--- src/rtl/parity_frame_checker_pkg.sv ---
// Constants shared by the serial parity receiver: FSM state encodings,
// parity sense values and the parity mismatch rule.
package parity_frame_checker_pkg;

    typedef enum logic [1:0] {
        ST_IDLE = 2'd0,
        ST_DATA = 2'd1,
        ST_PAR  = 2'd2
    } state_e;

    localparam bit PARITY_SENSE_EVEN = 1'b0;
    localparam bit PARITY_SENSE_ODD  = 1'b1;

    // High when the received parity bit disagrees with the accumulated data parity.
    function automatic logic parity_mismatch(input logic acc, input logic par_bit, input logic odd);
        return acc ^ par_bit ^ odd;
    endfunction

endpackage

--- src/rtl/parity_frame_checker_sat_counter.sv ---
// Saturating up-counter: advances by one per inc_i pulse and sticks at all-ones.
module parity_frame_checker_sat_counter
    import parity_frame_checker_pkg::*;
#(
    parameter int unsigned W = 8
) (
    input  logic         clk,
    input  logic         rst_n,
    input  logic         inc_i,
    output logic [W-1:0] count_o
);

    logic [W-1:0] count_q;

    // NOTE: sequential state uses non-blocking assignments so every register
    // samples the pre-edge values, independent of block evaluation order.
    always_ff @(posedge clk or negedge rst_n) begin
        if (!rst_n) begin
            count_q <= '0;
        end else if (inc_i && (count_q != '1)) begin
            count_q <= count_q + W'(1);
        end
    end

    assign count_o = count_q;

endmodule

--- config.mk ---
export PLATFORM = asap7
export DESIGN_NAME = parity_frame_checker_sat_counter
export DESIGN_NICKNAME = d
export VERILOG_FILES = /design/src/rtl/parity_frame_checker_pkg.sv /design/src/rtl/parity_frame_checker_sat_counter.sv
export SDC_FILE = /design/constraint.sdc
export NUM_CORES = 1
export LEC_CHECK = 0
export ABC_AREA = 1
export BUFFER_PORTS_ARGS = -buffer_cell BUFx2_ASAP7_75t_R
export CAP_MARGIN = 15
export CORE_AREA = 1 1 5.1 5.3
export CORNER = TC
export DETAILED_ROUTE_END_ITERATION = 6
export DIE_AREA = 0 0 6.1 6.3
export GPL_ROUTABILITY_DRIVEN = 0
export PLACE_DENSITY = 0.69
export SETUP_SLACK_MARGIN = 5.0
export SYNTH_ARGS = -nofsm -noshare
export SYNTH_HDL_FRONTEND = slang
export SYNTH_SLANG_ARGS = --single-unit
--- constraint.sdc ---
# times in ps, capacitances in fF
create_clock -name clk -period 570 [get_ports clk]
set_clock_uncertainty 20 [all_clocks]
set_input_delay 28.5 -clock clk [delete_from_list [all_inputs] [get_ports clk]]
set_output_delay 28.5 -clock clk [all_outputs]
set_load 2 [all_outputs]
==> flow_summary.yaml, run 1 <==
setup_path:
  crit_buf_inv: 0
  crit_required_ps: 566
  cp_slowest_cell: "DFFASRHQNx1"
  endpoint_kind: "flip-flop"
  setup.worst_path.class: "flip-flop to flip-flop"
  cp_slowest_stage_delay_ps: 82
  cp_data_arrival_time_ps: 257
  worstPathCellList: "NOR2x2, NAND2x2, OAI21x1, NAND2x1, OAI21x1"
  path_common_cell: "OAI21x1"
  cp-start-kind: "flip-flop"
  worstPathMaxFanout: 9
  critical-path-top-delay-family: "flip-flops"
power:
  clock_power_share_pct: 12.9
  switching_share_pct: 41.49
  power.switching_w: 0.00003500
  seqPwrFrac_pct: 35.5
  comb_power_share_pct: 51.6
  p_total_w: 0.00008435
  irDropWorstVdd_uv: 1863
  power.leakage_nw: 6.481
  p_int_w: 0.00004935
  p_per_area_mw_per_mm2: 8508
global_routing:
  grt_use_total_pct: 4.126
  grt_util_m4_pct: 2.179
  grt_pass1_wl_um: 188
  m3_usage_pct: 7.079
  overflow: 0
  grt_pass1_vias: 487
  grt_use_m2_pct: 8.091
  grt-busiest-layer: "M2"
  grt_max_degree: 10
timing:
  tightest_slew_ps: 103.5
  rsz0062_at_grt: "false"
  slew_headroom_pct: 67.65
  finalSetupViolations: 0
  min_period_ps: 261.4
  tns_ps: 0
  worst_slack_ps: 308.6
  fmax_mhz: 3825
  hold_violations: 0
  fin_crit_sh_pct: 45.86
  slew_viol_final: 0
floorplan:
  die_area_sq_um: 38.43
  dieHeight_um: 6.300
  die_w_um: 6.100
  start_util_pct: 46.13
  coreArea_sq_um: 16.40
  ioPinCount: 11
  rows: 15
synthesis:
  synth.most_common_cell: "INVx1"
  async_flop_share_pct: 100.0
  syn_area_per_cell_sq_um: 0.1401
  synth.top_cell.area_share_pct: 40.08
  ys_warn_count: 1
  synthTopCellsByCount: "10 x INVx1, 8 x DFFASRHQNx1, 7 x NOR2x1"
  synth_top_area_cell: "DFFASRHQNx1"
  ys.flop_type: "DFFASRHQNx1"
  seq_area_frac_synth_pct: 40.08
  synth-seq-cells: 8
  synth_cell_types: 16
  syn_inst: 54
  synthTopCellsByArea: "DFFASRHQNx1 40%, OAI21x1 9.2%, XOR2x2 8.5%"
  synth_area_sq_um: 7.567
final_layout:
  ff_latch_area_sq_um: 3.033
  final_util_pct: 60.44
  area_delta_synth_final_pct: 31.02
  largest_reg_flops: 8
  antenna_cells: 0
  multi_input_area_sq_um: 4.053
  fillCellCount: 100
  design_area_sq_um: 9.914
  drive_above_1_share_pct: 35.06
  fin_nets: 82
cts:
  clk_latency_ps: 37
  path_clk_slew_ps: 16
  cts.sinks: 8
  htree_levels: 1
  clock_path_buffers: 2
  root_buffer: "BUFx2"
  numCtsBuffers: 3
  cts_tree: "built"
placed_design:
  port_buffers: 10
  place_ws_ps: 303.3
  placed_cell_area_sq_um: 9.477
  dp_hpwl_um: 89.70
routing:
  ant_nets: 0
  dr.pass1.iters: 2
  vias_per_cell: 4.383
  wl_um: 108
  drt-wirelength-per-cell_um: 1.009
  drc_errors: 0
  drtIter0Drc: 5
  vias: 469
hold_path:
  hp-class: "input port to flip-flop"
outcome:
  status: "finished clean"
flow_run:
  drv_cap: 0
-- cells by family after synthesis --
group	after synthesis	share of synthesized area (%)
buf+inv	10	5.780
other cells	1	0.5780
xor+xnor	6	12.91
simple gates	21	28.52
flops	8	40.08
compound gates	8	12.14
-- layer usage --
layer / share of wire [%] / routed length, um / vias up
M2: 37 / 40 / 238
M1: - / - / 198
M7: 0 / 0 / -
M6: 0 / 0 / 0
M4: 10 / 11 / 10
M5: 6.5 / 7 / 0
M3: 45 / 49 / 23
-- power by group through the flow --
stage,combinational (W),clock [W],sequential (W)
finish,0.0000436,0.0000109,0.0000299
global route,0.0000456,0.0000116,0.0000304
CTS,0.0000442,0.0000111,0.0000301
detailed placement,0.0000438,0,0.0000305
global placement,0.0000436,0,0.0000303
floorplan,0.0000345,0,0.0000299
-- timing repair --
item | 4_1_cts | 5_1_grt
setup buffers | 0 | 0
endpoints found under the hold margin | 8 | 0
gates resized for setup | 0 | 0
hold buffers | 3 | 0
-- worst min-delay path: stages --
cell     delay, ps
BUFx2           21
AOI21x1         13
NOR2x1          11
-- layout make-up --
class	instances	share of cell area, %
multi-input combinational	35	40.88
sequential	8	30.59
tie	8	3.529
clock buffer	3	2.206
inverter	10	4.412
tap	30	8.824
timing repair buffer	13	9.559
-- metrics by stage --
step | hold WS, ps | cells
final | 2.601 | 107
after global placement | 9.352 | 101
after CTS | 1.792 | 107
after floorplan | -12.66 | 61
after detailed placement | 9.438 | 101
after global routing | 2.158 | 107
-- worst paths after layout --
path                                         from                     end  slack, ps  depth (start not counted)
max                        count_o[0]$_DFFE_PN0P_  count_o[5]$_DFFE_PN0P_        309                          5
min                                         inc_i  count_o[6]$_DFFE_PN0P_          3                          3
max reg2reg                count_o[0]$_DFFE_PN0P_  count_o[5]$_DFFE_PN0P_        309                          5
min reg2reg                count_o[7]$_DFFE_PN0P_  count_o[7]$_DFFE_PN0P_         41                          1
max in group asynchronous                   rst_n  count_o[4]$_DFFE_PN0P_        501                          4
min in group asynchronous                   rst_n  count_o[2]$_DFFE_PN0P_         14                          4
-- placed cells by master, fill, tap and decap left out, types with 2 or more instances in the layout --
master,n
BUFx2,16
INVx1,10
DFFASRHQNx1,8
TIEHIx1,8
NOR2x1,7
OAI21x1,6
NAND2x1,6
XOR2x2,4
NAND2x2,2
AND2x2,2
NAND3x1,2
Power figures use the tool's default switching activity.
==> inputs of run 2 (changes only) <==
Settings changed: ABC_AREA 1 to 0, PLACE_DENSITY 0.69 to unset.
Clock period 570 ps to 241 ps, I/O delays scaled along.
==> flow_summary.yaml, run 2 <==
synthesis:
  synth.top_cell.area_share_pct: 51.23
  ys_warn_count: 1
  syn_inst: 39
  syn_area_per_cell_sq_um: 0.1518
  synth_area_sq_um: 5.919
  seq_area_frac_synth_pct: 51.23
  synth_top_area_cell: "DFFASRHQNx1"
  ys.flop_type: "DFFASRHQNx1"
  synth-seq-cells: 8
  async_flop_share_pct: 100.0
  synthTopCellsByArea: "DFFASRHQNx1 51%, XNOR2x1 8.9%, INVx1 5.9%"
  synth_cell_types: 16
  synthTopCellsByCount: "8 x DFFASRHQNx1, 8 x INVx1, 3 x OR3x1, 3 x XNOR2x1"
global_routing:
  grt_max_degree: 9
  grt_pass1_vias: 474
  grt_pass1_wl_um: 188
  grt_use_total_pct: 4.088
  overflow: 0
final_layout:
  antenna_cells: 0
  fin_nets: 76
  area_delta_synth_final_pct: 52.23
  final_cell_mix: "19 x BUFx2, 8 x INVx1, 8 x DFFASRHQNx1, 8 x TIEHIx1, 6 x BUFx3"
  final_cells: 101
  drive_above_1_share_pct: 49.30
  largest_reg_flops: 8
  layout_commonest_cell: "BUFx2"
  final_util_pct: 54.93
  fillCellCount: 98
setup_path:
  reg2reg_from: "count_o[0]$_DFFE_PN0P_"
  endpoint: "count_o[3]$_DFFE_PN0P_"
  cp_data_arrival_time_ps: 229
  critPathLaunch: "count_o[0]$_DFFE_PN0P_"
  worstPathMaxFanout: 5
  cp_slowest_cell: "DFFASRHQNx1"
  endpoint_kind: "flip-flop"
  r2r_slack_ps: 11
  cp-start-kind: "flip-flop"
  r2r_end: "count_o[3]$_DFFE_PN0P_"
  setup.worst_path.class: "flip-flop to flip-flop"
  worstPathCellList: "OR4x1, NOR2x2, OR3x1, XNOR2x1"
  ff2ff_path_depth: 4
  cp_slowest_stage_delay_ps: 73
  crit_required_ps: 240
timing:
  finalSetupViolations: 0
  hold_violations: 0
  tns_ps: 0
  fin_crit_sh_pct: 95.36
  min_period_ps: 229.8
  rsz0062_at_grt: "false"
  fmax_mhz: 4351
  slew_viol_final: 0
  slew_headroom_pct: 86.24
  tightest_slew_ps: 44.04
floorplan:
  coreArea_sq_um: 16.40
  dieHeight_um: 6.300
  start_util_pct: 36.09
  die_area_sq_um: 38.43
  die_w_um: 6.100
  rows: 15
  ioPinCount: 11
placed_design:
  post-place-cells: 91
  port_buffers: 10
  dp_hpwl_um: 83.40
routing:
  drc_errors: 0
  ant_nets: 0
  wl_um: 106
  dr.pass1.iters: 2
  drtIter0Drc: 3
  vias_per_cell: 4.337
  drt-wirelength-per-cell_um: 1.050
  vias: 438
power:
  power.leakage_nw: 5.813
  p_per_area_mw_per_mm2: 22890
  p_total_w: 0.0002062
  irDropWorstVdd_uv: 3797
cts:
  clk_latency_ps: 37
  ctsResizeCount: 0
  cts.sinks: 8
  htree_levels: 1
  numCtsBuffers: 3
  cts_tree: "built"
  root_buffer: "BUFx2"
  clock_path_buffers: 2
  path_clk_slew_ps: 15
flow_run:
  drv_cap: 0
outcome:
  status: "finished clean"
hold_path:
  hp-class: "input port to flip-flop"
==> run 2: logic make-up (layout without fill, tap and decap cells) <==
family	count (synthesis)	after routing	synth area share [%]
AOI/OAI and AO/OA	4	4	7.389
xor gates and xnor gates	3	3	8.867
buffers and inverters	9	34	6.897
DFF	8	8	51.23
other	1	8	0.7389
and+or+nand+nor	14	14	24.88
==> run 2: power by group <==
group / internal, W / total [W] / switching [W]
clock: 0.0000127 / 0.0000256 / 0.0000128
sequential: 0.0000634 / 0.0000762 / 0.0000128
combinational: 0.0000539 / 0.000104 / 0.0000506
total: 0.000130 / 0.000206 / 0.0000762
==> run 2: through the flow <==
stage | hold WS, ps | instance area, sq um | worst slack [ps]
CTS | 11.30 | 8.923 | 8.862
global placement | -7.401 | 8.267 | 7.903
floorplan | -29.11 | 6.226 | 1.054
detailed placement | -7.369 | 8.267 | 6.422
global route | 12.30 | 9.010 | 5.108
finish | 11.84 | 9.010 | 11.19
==> run 2: worst min-delay path by stage <==
| stage | startpoint | to | depth (start not counted) |
|---|---|---|---|
| after floorplan | rst_n | count_o[0]$_DFFE_PN0P_ | 0 |
| after global placement | rst_n | count_o[5]$_DFFE_PN0P_ | 1 |
| after detailed placement | rst_n | count_o[5]$_DFFE_PN0P_ | 1 |
| after CTS | inc_i | count_o[1]$_DFFE_PN0P_ | 5 |
| after global routing | inc_i | count_o[1]$_DFFE_PN0P_ | 5 |
| final | inc_i | count_o[1]$_DFFE_PN0P_ | 5 |
==> run 2: layout make-up <==
| cell class | instances | area [sq um] | share of cell area (%) |
|---|---|---|---|
| inverters | 9 | 0.4082 | 4.531 |
| tie cells | 8 | 0.3499 | 3.883 |
| multi-input cells | 21 | 2.435 | 27.02 |
| repair buffers | 22 | 1.691 | 18.77 |
| flip-flops and latches | 8 | 3.033 | 33.66 |
| clock buffers | 3 | 0.2187 | 2.427 |
| well taps | 30 | 0.8748 | 9.709 |
==> run 2: worst max-delay path: cells and delay by family (launching register included) <==
kind / cells / cell delay (ps)
xor gates and xnor gates: 1 / 23
DFF: 1 / 73
and+or+nand+nor: 3 / 94
==> run 2: what timing repair did <==
action / CTS / global route
setup buffers: 0 / 1
setup endpoints to repair: 0 / 3
hold buffers: 6 / 0
endpoints found under the hold margin: 10 / 0
==> run 2: metal layers <==
metal	track usage, %	wire length (um)
M2	7.158	37
M3	8.137	55
M4	1.261	7
M5	3.482	5
M6	0	0
M7	0	0
==> inputs of run 3 (changes only) <==
Settings changed: CAP_MARGIN 15 to 30, PLACE_DENSITY set to 0.62.
==> flow_summary.yaml, run 3 (synthesis gave the netlist of run 2 again) <==
setup_path:
  worstPathMaxFanout: 5
  crit_required_ps: 241
  endpoint_kind: "flip-flop"
  reg2reg_from: "count_o[2]$_DFFE_PN0P_"
  r2r_end: "count_o[3]$_DFFE_PN0P_"
  ff2ff_path_depth: 4
  r2r_slack_ps: 12
  setup.worst_path.class: "flip-flop to flip-flop"
  cp-start-kind: "flip-flop"
  critPathLaunch: "count_o[2]$_DFFE_PN0P_"
  endpoint: "count_o[3]$_DFFE_PN0P_"
  cp_data_arrival_time_ps: 230
final_layout:
  fin_nets: 76
  fillCellCount: 92
  drive_above_1_share_pct: 49.30
  multi_input_area_sq_um: 2.435
  final_cell_mix: "19 x BUFx2, 8 x INVx1, 8 x DFFASRHQNx1, 8 x TIEHIx1, 6 x BUFx3"
  antenna_cells: 0
  area_delta_synth_final_pct: 52.23
  layout_commonest_cell: "BUFx2"
  largest_reg_flops: 8
  ff_latch_area_sq_um: 3.033
cts:
  ctsResizeCount: 0
  htree_levels: 1
  clk_latency_ps: 37
  clock_path_buffers: 2
  path_clk_slew_ps: 15
  cts.sinks: 8
  cts_tree: "built"
  numCtsBuffers: 3
  root_buffer: "BUFx2"
routing:
  dr.pass1.iters: 2
  wl_m3_um: 51
  vias: 438
  drc_errors: 0
  drt-wirelength-per-cell_um: 1.020
  drtIter0Drc: 4
  ant_nets: 0
  wl_m4_um: 6
  maxUsedRoutingLayer: "M5"
  vias_per_cell: 4.337
  routedLengthm2_um: 39
  wl_um: 103
timing:
  finalSetupViolations: 0
  worst_slack_ps: 11.78
  rsz0062_at_grt: "false"
  fmax_mhz: 4363
  tns_ps: 0
  hold_violations: 0
  min_period_ps: 229.2
  slew_viol_final: 0
  slew_headroom_pct: 88.10
  fin_crit_sh_pct: 95.11
  tightest_slew_ps: 38.08
power:
  power.leakage_nw: 5.813
  irDropWorstVdd_uv: 4514
  p_per_area_mw_per_mm2: 22850
floorplan:
  rows: 15
  coreArea_sq_um: 16.40
  die_w_um: 6.100
  ioPinCount: 11
  dieHeight_um: 6.300
  die_area_sq_um: 38.43
  start_util_pct: 36.09
global_routing:
  grt_pass1_vias: 459
  grt_max_degree: 9
  grt_pass1_wl_um: 174
  overflow: 0
  grt_use_total_pct: 3.646
flow_run:
  drv_cap: 0
hold_path:
  hp-class: "input port to flip-flop"
  hp-start: "inc_i"
  hold_path_depth: 5
outcome:
  status: "finished clean"
placed_design:
  dp_hpwl_um: 83
  port_buffers: 10
  place_ws_ps: 7.553
[run 3: cell counts in the layout (fill, tap and decap cells not counted)]
No cell type changed its count.
[run 3: worst min-delay path by stage]
stage | to | slack, ps
2_1_floorplan | count_o[0]$_DFFE_PN0P_ | -29
4_1_cts | count_o[1]$_DFFE_PN0P_ | 12
3_3_place_gp | count_o[5]$_DFFE_PN0P_ | -7
5_1_grt | count_o[1]$_DFFE_PN0P_ | 13
3_5_place_dp | count_o[5]$_DFFE_PN0P_ | -8
6_report | count_o[1]$_DFFE_PN0P_ | 12
[run 3: per-layer routing]
layer / track usage [%] / up-vias
M6: 0 / 0
M7: 0 / -
M5: 2.503 / 0
M1: - / 179
M2: 7.069 / 229
M3: 6.916 / 19
M4: 1.491 / 11
[run 3: final cells by class]
type | instances | area share (%)
inverters | 9 | 4.531
tie cells | 8 | 3.883
flip-flops and latches | 8 | 33.66
clock buffers | 3 | 2.427
repair buffers | 22 | 18.77
well taps | 30 | 9.709
multi-input cells | 21 | 27.02
[run 3: per-stage QoR]
stage	cells	util [%]	hold slack [ps]	area [sq um]	total power, W
3_5_place_dp	92	50.93	-7.592	8.354	0.0001811
2_1_floorplan	46	-	-29.11	6.226	0.0001394
3_3_place_gp	92	50.93	-7.479	8.354	0.0001809
5_1_grt	101	54.93	12.62	9.010	0.0002137
4_1_cts	101	54.93	12.14	9.010	0.0002079
6_report	101	54.93	12.24	9.010	0.0002059
[run 3: worst max-delay path, stage by stage (launching register included)]
cell	delay, ps
DFFASRHQNx1	65
OR4x2	56
NOR2x2	21
OR3x1	26
XNOR2x1	23
[run 3: report_power, final]
part,switching [W],leakage (nW),total (W),internal (W)
logic,0.0000507,4.12,0.000105,0.0000540
registers,0.0000124,1.49,0.0000759,0.0000634
clock network,0.0000126,0.205,0.0000254,0.0000127
[run 3: timing repair]
action | in CTS | in global routing
hold buffers | 6 | 0
endpoints found under the hold margin | 10 | 0
setup buffers | 0 | 0
